--- config.mk ---
export PLATFORM = ihp-sg13g2
export DESIGN_NAME = uart_baud_generator
export DESIGN_NICKNAME = d
export VERILOG_FILES = /design/src/rtl/uart_baud_generator.sv
export SDC_FILE = /design/constraint.sdc
export NUM_CORES = 1
export LEC_CHECK = 0
export BUFFER_PORTS_ARGS = -buffer_cell sg13g2_buf_2
export CORE_MARGIN = 18
export CORE_UTILIZATION = 60
export CTS_BUF_LIST = sg13g2_buf_2 sg13g2_buf_4 sg13g2_buf_8
export DETAILED_ROUTE_END_ITERATION = 8
export GPL_TIMING_DRIVEN = 0
export HOLD_SLACK_MARGIN = 0.06
export PLACE_DENSITY = 0.8
export SYNTH_ARGS = -nofsm -noshare
export SYNTH_HDL_FRONTEND = slang
export SYNTH_SLANG_ARGS = --single-unit
--- constraint.sdc ---
create_clock -name clock -period 5.2 [get_ports clock]
set_clock_uncertainty 0.1 [all_clocks]
set_input_delay 0.52 -clock clock [delete_from_list [all_inputs] [get_ports clock]]
set_output_delay 0.52 -clock clock [all_outputs]
set_load 0.02 [all_outputs]
--- src/rtl/uart_baud_generator.sv ---
// Fractional (phase-accumulator) UART baud generator: oversample tick, mid-bit and
// end-of-bit strobes, eight preset rates plus a run-time custom rate, and phase resync.
module uart_baud_generator #(
  parameter int CLK_FREQ_HZ = 50_000_000,
  parameter int OVERSAMPLE  = 16,
  parameter int ACC_W       = 32,
  parameter int TI_W        = $clog2(OVERSAMPLE)
) (
  input  logic            clock,
  input  logic            reset,
  input  logic            enable,
  input  logic [2:0]      baud_select,
  input  logic            use_custom,
  input  logic [19:0]     custom_baud,
  input  logic            resync,
  output logic            sample_enable,
  output logic            mid_bit_enable,
  output logic            bit_enable,
  output logic [TI_W-1:0] tick_index,
  output logic            config_error
);

  localparam logic [ACC_W-1:0] CLK_F   = ACC_W'(CLK_FREQ_HZ);
  localparam logic [ACC_W-1:0] INC_MAX = ACC_W'(CLK_FREQ_HZ / 2);
  localparam logic [ACC_W-1:0] OS_W    = ACC_W'(OVERSAMPLE);
  localparam logic [ACC_W-1:0] ZERO_W  = {ACC_W{1'b0}};
  localparam logic [TI_W-1:0]  TI_LAST = TI_W'(OVERSAMPLE - 1);
  localparam logic [TI_W-1:0]  TI_MID  = TI_W'(OVERSAMPLE / 2 - 1);
  localparam logic [TI_W-1:0]  TI_ZERO = {TI_W{1'b0}};

  function automatic logic [ACC_W-1:0] preset_rate(input logic [2:0] sel);
    logic [ACC_W-1:0] r;
    case (sel)
      3'b000:  r = ACC_W'(32'd300);
      3'b001:  r = ACC_W'(32'd1200);
      3'b010:  r = ACC_W'(32'd4800);
      3'b011:  r = ACC_W'(32'd9600);
      3'b100:  r = ACC_W'(32'd19200);
      3'b101:  r = ACC_W'(32'd38400);
      3'b110:  r = ACC_W'(32'd57600);
      3'b111:  r = ACC_W'(32'd115200);
      default: r = ACC_W'(32'd115200);
    endcase
    return r;
  endfunction

  logic [ACC_W-1:0] rate_s, inc_new_s, sum_s;
  logic             inc_valid_s, restart_s, tick_due_s;
  logic [ACC_W-1:0] inc_n_s, acc_n_s;
  logic [TI_W-1:0]  ti_n_s;
  logic             err_n_s, sample_n_s, mid_n_s, bit_n_s;

  logic [ACC_W-1:0] inc_r, acc_r;
  logic [TI_W-1:0]  ti_r;
  logic             first_r, err_r, sample_r, mid_r, bit_r;

  // Next-state: restart beats the enable gate, which beats normal accumulation.
  always_comb begin
    rate_s      = use_custom ? ACC_W'(custom_baud) : preset_rate(baud_select);
    inc_new_s   = rate_s * OS_W;
    inc_valid_s = (inc_new_s != ZERO_W) && (inc_new_s <= INC_MAX);
    restart_s   = first_r || resync || (inc_new_s != inc_r);
    sum_s       = acc_r + inc_r;
    tick_due_s  = (sum_s >= CLK_F);

    inc_n_s    = inc_r;
    acc_n_s    = acc_r;
    ti_n_s     = ti_r;
    err_n_s    = err_r;
    sample_n_s = 1'b0;
    mid_n_s    = 1'b0;
    bit_n_s    = 1'b0;

    if (restart_s) begin
      inc_n_s = inc_new_s;
      acc_n_s = ZERO_W;
      ti_n_s  = TI_ZERO;
      err_n_s = !inc_valid_s;
    end else if (enable && !err_r) begin
      if (tick_due_s) begin
        acc_n_s    = sum_s - CLK_F;
        sample_n_s = 1'b1;
        mid_n_s    = (ti_r == TI_MID);
        if (ti_r == TI_LAST) begin
          ti_n_s  = TI_ZERO;
          bit_n_s = 1'b1;
        end else begin
          ti_n_s = ti_r + TI_W'(1'b1);
        end
      end else begin
        acc_n_s = sum_s;
      end
    end else begin
      acc_n_s = acc_r;
    end
  end

  // State and output registers; first_r forces a restart on the first edge after reset.
  always_ff @(posedge clock or negedge reset) begin
    if (!reset) begin
      first_r  <= 1'b1;
      inc_r    <= ZERO_W;
      acc_r    <= ZERO_W;
      ti_r     <= TI_ZERO;
      err_r    <= 1'b0;
      sample_r <= 1'b0;
      mid_r    <= 1'b0;
      bit_r    <= 1'b0;
    end else begin
      first_r  <= 1'b0;
      inc_r    <= inc_n_s;
      acc_r    <= acc_n_s;
      ti_r     <= ti_n_s;
      err_r    <= err_n_s;
      sample_r <= sample_n_s;
      mid_r    <= mid_n_s;
      bit_r    <= bit_n_s;
    end
  end

  assign sample_enable  = sample_r;
  assign mid_bit_enable = mid_r;
  assign bit_enable     = bit_r;
  assign tick_index     = ti_r;
  assign config_error   = err_r;

endmodule

==> flow_summary.yaml, run 1 <==
setup_path:
  cp.depth: 21
  critPathSlowestCell: "nor4_2"
  reg2reg_to: "acc_r[17]"
  critPathBufInv: 7
  startpoint_type: "register"
  critPathKind: "register to register"
  arrival_ns: 3.91
  crit_chain: "buf_8 -> buf_1 -> xor2_1 -> nand3_1 -> nor4_2 -> or3_1 -> buf_2 -> mux2_1 -> or4_1 -> nor2b_1 -> a221oi_1 -> o21ai_1 -> buf_2 -> nand3_1 -> buf_4 -> buf_4 -> buf_1 -> nand2_1 -> a21o_1 -> nand3_1 -> a21oi_1"
  startpoint: "acc_r[8]"
  critPathCapture: "acc_r[17]"
  critical_path_required_ns: 5.30
  cp_max_fo: 8
  worst_r2r_startpoint: "acc_r[8]"
  max_stage_delay_ns: 0.29
  critPathMostFrequentCell: "nand3_1"
  rrSetupSlack_ns: 1.39
  reg2regPathDepth: 21
  crit_path_end_kind: "register"
  path_delay_family: "simple AND/OR/NAND/NOR gates"
timing:
  worstMarginPinSlew_ns: 0.425
  max_freq_ghz: 0.263
  timing.final.crit_share: 0.733
  min_period_ns: 3.81
  fin_tns_setup_ns: 0
  slew_violations: 0
  rsz0062_at_grt: "false"
  setup_viol: 0
  slew_headroom: 0.830
  whs_ns: 0.198
  finalHoldViolations: 0
  drv_fanout: 1
place:
  dp_cells: 781
  io_buffers: 32
  hpwlAfterDp_um: 16500
  postPlaceCellArea_sq_um: 9880
  place_congestion: 0.522
floorplan:
  die_w_um: 161
  die_h_um: 161
  core_sq_um: 15000
  start_util: 0.622
  core.rowCount: 32
  design.portCount: 36
  nWellTaps: 0
  die-area_sq_um: 25900
power_and_ir_drop:
  power.static_leakage_nw: 339
  switching_share: 0.205
  p_int_mw: 0.892
  power.switching_mw: 0.230
  clockPowerShare: 0.336
  p_seq_frac: 0.539
  max-vdd-ir-drop_mv: 3.14
  power_density_nw_per_um2: 109
  comb_power_share: 0.124
  power_mw: 1.12
routing:
  ant_nets: 0
  drt_iter0_drc: 403
  drc: 0
  wl_metal2_um: 9930
  wire_per_inst_um: 26.2
  via_per_inst: 6.97
  routed_wl_um: 21100
  wl_metal4_um: 1680
  wl_metal3_um: 9430
  vias: 5609
  drtPass1Iterations: 5
logic_synthesis:
  synth_compound_area_frac: 0.166
  synth-xor-area-share: 0.113
  ys_seq_area_frac: 0.299
  syn_inst: 715
  synth_area_leaders: "dfrbpq_1 30%, xnor2_1 8.2%, nor2_1 5.3%, nand2_1 5.0%, a21oi_1 4.5%"
  netlist_area_sq_um: 9350
  yosys_warnings: 1
  synth_top_cell_by_area: "dfrbpq_1"
  synth_common_cells: "68 x nor2_1, 65 x nand2_1, 57 x dfrbpq_1, 53 x xnor2_1, 52 x buf_1"
  syn_nets: 743
  synth_comb_area_leader: "simple AND/OR/NAND/NOR gates"
  synthSimpleGateAreaFrac: 0.335
  synth_flop_cell: "dfrbpq_1"
  yosysMostFrequentCell: "nor2_1"
  ys_seq_elements: 57
  synth.top_cell.area_share: 0.299
  synth_cell_type_count: 33
  syn_avg_cell_area_sq_um: 13.1
  synth_mux_area_frac: 0.0116
global_routing:
  grt_overflow_total: 0
  antenna_found_initial: 0
  grt_pass1_wl_um: 33500
  grt_pass1_vias: 5295
  grtUsageTotal: 0.111
  grt_max_degree: 17
cells_and_area:
  finalNonFillerCells: 805
  final_nets: 828
  diodes: 0
  final_area_sq_um: 10300
  syn2layout_area_growth_pct: 10.3
  drive_gt1_frac: 0.0857
worst_hold_path:
  min_path_type: "register to register"
  min_path_cells: 1
run_status:
  outcome: "complete, but fails checks"
  violations: "max-fanout violations"
clock_network:
  cts_setup_buffers: 0
  clkTransAtPathRegs_ns: 0.03
  cts_root_buffer: "buf_4"
  ctsLongestPathBuffers: 2
  h-tree-depth: 4
  cts.sinks: 57
  cts_buffers: 17
  cts_hold_buf: 0
  cts_tree: "done"
  clkLatencyLatePin_ns: 0.33
  cts_resized: 0
job:
  maxCapViolCount: 0
[registers in the layout, summed over array words and instances, names as in the netlist]
name / count
acc_r: 28
bit_enable: 1
config_error: 1
first_r: 1
inc_r: 20
mid_bit_enable: 1
sample_enable: 1
tick_index: 4
[layout by cell type, fill, tap and decap left out, types with 6 or more instances in the layout]
| master | count |
|---|---|
| buf_1 | 86 |
| nor2_1 | 68 |
| nand2_1 | 65 |
| dfrbpq_1 | 57 |
| xnor2_1 | 53 |
| a21oi_1 | 46 |
| o21ai_1 | 45 |
| buf_2 | 42 |
| inv_1 | 32 |
| nor3_1 | 32 |
| nand3_1 | 32 |
| nor4_1 | 23 |
| a21o_1 | 21 |
| xor2_1 | 20 |
| nand4_1 | 20 |
| a221oi_1 | 20 |
| and2_1 | 19 |
| buf_8 | 18 |
| or3_1 | 18 |
| or2_1 | 15 |
| a22oi_1 | 13 |
| nor2b_1 | 10 |
| and3_1 | 10 |
| or4_1 | 7 |
| nand2b_1 | 7 |
| mux2_1 | 6 |
| and4_1 | 6 |
[worst reg2reg max path, stage delays in order, from the launching register on]
cell and delay [ns]:
dfrbpq_1 0.19, buf_8 0.08, buf_1 0.16, xor2_1 0.25, nand3_1 0.24, nor4_2 0.29, or3_1 0.16, buf_2 0.12
mux2_1 0.19, or4_1 0.27, nor2b_1 0.18, a221oi_1 0.16, o21ai_1 0.12, buf_2 0.15, nand3_1 0.09, buf_4 0.13
buf_4 0.10, buf_1 0.17, nand2_1 0.19, a21o_1 0.15, nand3_1 0.10, a21oi_1 0.10
[kinds of logic (layout without fill, tap and decap cells)]
group	count (synthesis)	after routing
AOI/OAI and AO/OA	147	147
other	1	1
buffers and inverters	92	182
muxes	6	6
xor gates and xnor gates	73	73
and+or+nand+nor	339	339
DFF	57	57
[through the flow]
| stage | util | worst slack [ns] |
|---|---|---|
| finish | 0.686 | 1.39 |
| global route | 0.686 | 1.08 |
| CTS | 0.686 | 1.45 |
| detailed placement | 0.657 | 1.50 |
| global placement | 0.641 | 1.82 |
| floorplan | - | 2.35 |
[power groups by stage]
stage | clock network (mW) | registers, mW | logic (mW)
floorplan | 0 | 0.611 | 0.0940
global placement | 0 | 0.611 | 0.126
detailed placement | 0 | 0.611 | 0.135
CTS | 0.386 | 0.605 | 0.137
global route | 0.407 | 0.605 | 0.152
finish | 0.377 | 0.605 | 0.139
[worst min-delay path by stage]
stage                        startpoint        endpoint  slack [ns]
after detailed placement  tick_index[3]  mid_bit_enable        0.20
final                     tick_index[3]  mid_bit_enable        0.20
after floorplan               acc_r[31]       acc_r[31]        0.18
after global routing      tick_index[3]  mid_bit_enable        0.22
after CTS                 tick_index[3]  mid_bit_enable        0.20
after global placement        acc_r[31]       acc_r[31]        0.20
[routing by layer]
metal   GRT usage  vias up  part of all wire
Metal4    0.00828        9             0.080
Metal1          -     2723                 -
Metal5          0        -            0.0024
Metal3      0.175      297              0.45
Metal2      0.275     2580              0.47
[cell type report]
| cell class | count | area (sq um) |
|---|---|---|
| Multi-Input combinational cell | 565 | 5850 |
| Fill cell | 782 | 4720 |
| Sequential cell | 57 | 2790 |
| Buffer | 67 | 559 |
| Timing Repair Buffer | 66 | 537 |
| Clock buffer | 17 | 392 |
| Inverter | 25 | 136 |
| Clock inverter | 7 | 38.1 |
| Tie cell | 1 | 7.26 |
No activity file was read; power rests on OpenSTA's default activity.
==> run 2, diff against run 1 <==
ABC_AREA = 1   (was not set)
PLACE_DENSITY = 0.81   (was 0.8)
clock period = 3.95 ns   (was 5.2 ns; I/O delays follow)
==> run 2 against run 1 <==
The flow still finishes with violations (max-fanout violations). Sequential cell count unchanged. Via count fell by 30%. Cell count shrank 17%. Worst hold slack worse by 0.030 ns. Die area is 18% lower. Critical path depth increased by 11. Critical path type unchanged. Critical endpoint is now tick_index[0]. Largest cell class unchanged.
==> flow_summary.yaml, run 2 <==
clock_network:
  cts_setup_buffers: 0
  ctsLongestPathBuffers: 2
  h-tree-depth: 4
  cts.sinks: 57
  cts_resized: 0
  cts_root_buffer: "buf_4"
  cts_tree: "done"
  cts_buffers: 17
  clkTransAtPathRegs_ns: 0.03
  cts_hold_buf: 0
  clkLatencyLatePin_ns: 0.33
power_and_ir_drop:
  power_density_nw_per_um2: 173
  clockPowerShare: 0.353
  comb_power_share: 0.074
  p_seq_frac: 0.573
  p_int_mw: 1.14
  max-vdd-ir-drop_mv: 2.63
  power_mw: 1.40
  power.switching_mw: 0.257
  switching_share: 0.184
  power.static_leakage_nw: 261
setup_path:
  critical_path_required_ns: 4.03
  critPathMostFrequentCell: "nand2_2"
  cp_max_fo: 8
  arrival_ns: 3.65
  reg2reg_to: "tick_index[0]"
  critPathSlowestCell: "nand3_1"
  startpoint_type: "register"
  worst_r2r_startpoint: "inc_r[4]"
  rrSetupSlack_ns: 0.38
  reg2regPathDepth: 32
  max_stage_delay_ns: 0.22
  crit_path_end_kind: "register"
  critPathKind: "register to register"
routing:
  wl_metal4_um: 956
  drt_iter0_drc: 332
  routed_wl_um: 14400
  vias: 3947
  via_per_inst: 5.91
  drc: 0
  wire_per_inst_um: 21.6
  wl_metal3_um: 6160
  wl_metal2_um: 7300
  ant_nets: 0
  drtPass1Iterations: 5
global_routing:
  antenna_found_initial: 0
  grt_max_degree: 17
  grt_pass1_wl_um: 23200
  grt_overflow_total: 0
  grtUsageTotal: 0.0961
  grt_pass1_vias: 3852
place:
  hpwlAfterDp_um: 11200
  postPlaceCellArea_sq_um: 7680
  dp_cells: 644
  io_buffers: 32
  place_congestion: 0.523
cells_and_area:
  diodes: 0
  fill_cells: 581
  final_nets: 691
  final_area_sq_um: 8110
  finalNonFillerCells: 668
  mostFrequentLayoutCell: "nand2_1"
  multi_input_area_sq_um: 3870
  final_cell_mix: "181 x nand2_1, 90 x inv_1, 57 x dfrbpq_1"
  top_register: "acc_r"
  regArea_sq_um: 2790
  drive_gt1_frac: 0.114
  largest_reg_flops: 28
  syn2layout_area_growth_pct: 11.9
timing:
  finalHoldViolations: 0
  slew_headroom: 0.888
  rsz0062_at_grt: "false"
  slew_violations: 0
  fin_tns_setup_ns: 0
  drv_fanout: 1
  worstMarginPinSlew_ns: 0.281
  timing.final.crit_share: 0.903
  min_period_ns: 3.57
  setup_viol: 0
  max_freq_ghz: 0.280
logic_synthesis:
  yosysMostFrequentCell: "nand2_1"
  synth.top_cell.area_share: 0.385
  yosys_warnings: 1
  ys_seq_elements: 57
  syn_nets: 620
  ys_seq_area_frac: 0.385
  syn_avg_cell_area_sq_um: 12.2
  synth_cell_type_count: 28
  synth_area_leaders: "dfrbpq_1 39%, nand2_1 18%, inv_1 6.2%, xnor2_1 5.2%, nand3_1 4.8%"
  synth_top_cell_by_area: "dfrbpq_1"
  syn_inst: 592
  synth_flop_cell: "dfrbpq_1"
  netlist_area_sq_um: 7250
  synth_common_cells: "181 x nand2_1, 83 x inv_1, 57 x dfrbpq_1, 40 x nor2_1, 38 x nand3_1"
run_status:
  outcome: "complete, but fails checks"
  violations: "max-fanout violations"
worst_hold_path:
  hp-start: "custom_baud[19]"
  min_path_cells: 3
  whs_endpoint: "inc_r[23]"
  min_path_type: "input port to register"
floorplan:
  die-area_sq_um: 21300
  start_util: 0.626
  die_w_um: 146
  nWellTaps: 0
  die_h_um: 146
  design.portCount: 36
  core_sq_um: 11600
  core.rowCount: 28
job:
  maxCapViolCount: 0
## run 2: critical path: cells and delay by family (launching register included)
| family | cells | cell delay (ns) |
|---|---|---|
| compound gates | 2 | 0.31 |
| flops | 1 | 0.21 |
| simple gates | 25 | 2.14 |
| xor+xnor | 1 | 0.12 |
| buf+inv | 4 | 0.55 |
## run 2: layout make-up
| cell class | instances | share of cell area |
|---|---|---|
| plain buffers | 13 | 0.0157 |
| clock buffers | 17 | 0.0483 |
| clock inverters | 7 | 0.00470 |
| inverters | 83 | 0.0557 |
| multi-input cells | 438 | 0.477 |
| flip-flops and latches | 57 | 0.344 |
| tie cells | 1 | 0.000894 |
| repair buffers | 52 | 0.0537 |
## run 2: power by group through the flow
| stage | combinational [mW] | clock [mW] | sequential [mW] |
|---|---|---|---|
| 6_report | 0.104 | 0.494 | 0.803 |
| 2_1_floorplan | 0.0681 | 0 | 0.807 |
| 3_5_place_dp | 0.102 | 0 | 0.810 |
| 5_1_grt | 0.115 | 0.528 | 0.804 |
| 4_1_cts | 0.102 | 0.499 | 0.803 |
| 3_3_place_gp | 0.0947 | 0 | 0.810 |
## run 2: layer usage
metal,track usage,share of wire
Metal5,0,0.00069
Metal3,0.142,0.43
Metal4,0.00327,0.066
Metal2,0.255,0.51
## run 2: cell families (layout without fill, tap and decap cells)
kind of cell,count (synthesis),in the layout,synth area share
XOR/XNOR,36,36,0.0721
AND/OR/NAND/NOR,338,338,0.378
flip-flops,57,57,0.385
other,1,1,0.00100
buffers and inverters,96,172,0.0799
AO/OA/AOI/OAI,64,64,0.0836
## run 2: how the worst max path moves through the flow
stage	from	endpoint	slack, ns	cells past startpoint
after CTS	inc_r[4]	tick_index[0]	0.41	32
after detailed placement	inc_r[4]	tick_index[1]	0.44	32
after floorplan	inc_r[4]	acc_r[28]	1.35	30
final	inc_r[4]	tick_index[0]	0.38	32
after global routing	inc_r[4]	tick_index[0]	0.03	32
after global placement	use_custom	acc_r[20]	0.77	16
## run 2: metrics by stage
| step | worst slack [ns] | util | hold WS [ns] |
|---|---|---|---|
| 2_1_floorplan | 1.35 | - | 0.176 |
| 3_3_place_gp | 0.770 | 0.651 | 0.193 |
| 3_5_place_dp | 0.444 | 0.663 | 0.195 |
| 4_1_cts | 0.407 | 0.701 | 0.152 |
| 5_1_grt | 0.0318 | 0.701 | 0.150 |
| 6_report | 0.382 | 0.701 | 0.167 |
==> run 3, diff against run 2 <==
CORE_UTILIZATION = 62   (was 60)
PLACE_DENSITY = 0.84   (was 0.81)
==> run 3 against run 2 <==
The run still ends with max-fanout violations unresolved. Core utilization grew 1.6 points. Critical path depth grew 1. Power shrank 0.45%. Sequential power is essentially flat.
==> flow_summary.yaml, run 3 (synthesized netlist as in run 2, its figures left out) <==
timing:
  max_freq_ghz: 0.290
  slew_headroom: 0.894
  timing.final.crit_share: 0.872
  min_period_ns: 3.44
  worstMarginPinSlew_ns: 0.265
  setup_ws_ns: 0.506
  drv_fanout: 1
  setup_viol: 0
  fin_tns_setup_ns: 0
  slew_violations: 0
  whs_ns: 0.157
  finalHoldViolations: 0
  rsz0062_at_grt: "false"
run_status:
  violations: "max-fanout violations"
  outcome: "complete, but fails checks"
floorplan:
  core.rowCount: 28
  core_sq_um: 11400
  die_h_um: 144
  nWellTaps: 0
  die_w_um: 144
  start_util: 0.637
  design.portCount: 36
  die-area_sq_um: 20800
clock_network:
  cts_root_buffer: "buf_4"
  cts_hold_buf: 0
  cts.sinks: 57
  clkTransAtPathRegs_ns: 0.03
  clkLatencyLatePin_ns: 0.33
  cts_buffers: 17
  ctsLongestPathBuffers: 2
  h-tree-depth: 4
  cts_tree: "done"
global_routing:
  grt_max_degree: 17
  grt_overflow_total: 0
  grt_pass1_vias: 3860
  antenna_found_initial: 0
  grtUsageTotal: 0.0963
  grt_pass1_wl_um: 23300
cells_and_area:
  drive_gt1_frac: 0.115
  fill_cells: 544
  final_area_sq_um: 8150
  largest_reg_flops: 28
  final_cell_mix: "181 x nand2_1, 90 x inv_1, 57 x dfrbpq_1"
  final_core_util: 0.716
  finalNonFillerCells: 672
  top_register: "acc_r"
  regArea_sq_um: 2790
  final_nets: 695
  multi_input_area_sq_um: 3870
  diodes: 0
  syn2layout_area_growth_pct: 12.4
  mostFrequentLayoutCell: "nand2_1"
setup_path:
  startpoint_type: "register"
  crit_path_end_kind: "register"
  critPathSlowestCell: "dfrbpq_1"
  cp_max_fo: 8
  max_stage_delay_ns: 0.21
  critPathMostFrequentCell: "nand2_2"
  critPathKind: "register to register"
  arrival_ns: 3.54
  critical_path_required_ns: 4.05
power_and_ir_drop:
  power.static_leakage_nw: 251
  power_mw: 1.39
  max-vdd-ir-drop_mv: 5.03
  power_density_nw_per_um2: 171
place:
  postPlaceCellArea_sq_um: 7680
  hpwlAfterDp_um: 11400
  place_congestion: 0.523
  io_buffers: 32
  preCtsSetupSlack_ns: 0.430
  dp_cells: 644
routing:
  ant_nets: 0
  routed_wl_um: 14200
  wire_per_inst_um: 21.1
  wl_metal3_um: 6070
  drt_iter0_drc: 357
  wl_metal2_um: 7080
  via_per_inst: 5.86
  drtPass1Iterations: 4
  vias: 3939
  wl_metal4_um: 1030
  drc: 0
worst_hold_path:
  min_path_type: "input port to register"
job:
  maxCapViolCount: 0
[run 3: worst paths after layout]
| check | start | endpoint | slack, ns | cells after the start |
|---|---|---|---|---|
| hold / removal | custom_baud[19] | inc_r[23] | 0.16 | 3 |
| max in group asynchronous | reset | inc_r[16] | 2.85 | 4 |
| hold reg to reg | acc_r[13] | acc_r[13] | 0.21 | 2 |
| min in group asynchronous | reset | acc_r[16] | 0.33 | 2 |
| setup / recovery | inc_r[4] | tick_index[1] | 0.51 | 33 |
| setup reg to reg | inc_r[4] | tick_index[1] | 0.51 | 33 |
[run 3: power breakdown]
part	internal, mW	switching [mW]	total, mW
registers	0.793	0.00947	0.803
logic	0.0392	0.0636	0.103
clock network	0.310	0.178	0.488
[run 3: what timing repair did]
action | CTS | global route
setup buffers | 0 | 4
gates resized for setup | 0 | 0
endpoints found under the setup margin | 0 | 4
[run 3: per-layer routing]
metal / vias up / GRT usage / share of wire
Metal1: 2050 / - / -
Metal2: 1737 / 0.252 / 0.50
Metal3: 152 / 0.145 / 0.43
Metal4: 0 / 0.00242 / 0.073
Metal5: - / 0 / 0
[run 3: cell type report]
type | instances | share of cell area
buffer | 13 | 0.0156
clock buffer | 17 | 0.0481
clock inverter | 7 | 0.00467
inverter | 83 | 0.0554
multi-input combinational | 438 | 0.475
sequential | 57 | 0.343
tie | 1 | 0.000890
timing repair buffer | 56 | 0.0579
[run 3: worst max-delay path: cells and delay by family (launching register included)]
| family | cells | cell delay (ns) |
|---|---|---|
| simple gates | 25 | 2.01 |
| buf+inv | 5 | 0.63 |
| compound gates | 2 | 0.28 |
| flops | 1 | 0.21 |
| xor+xnor | 1 | 0.12 |
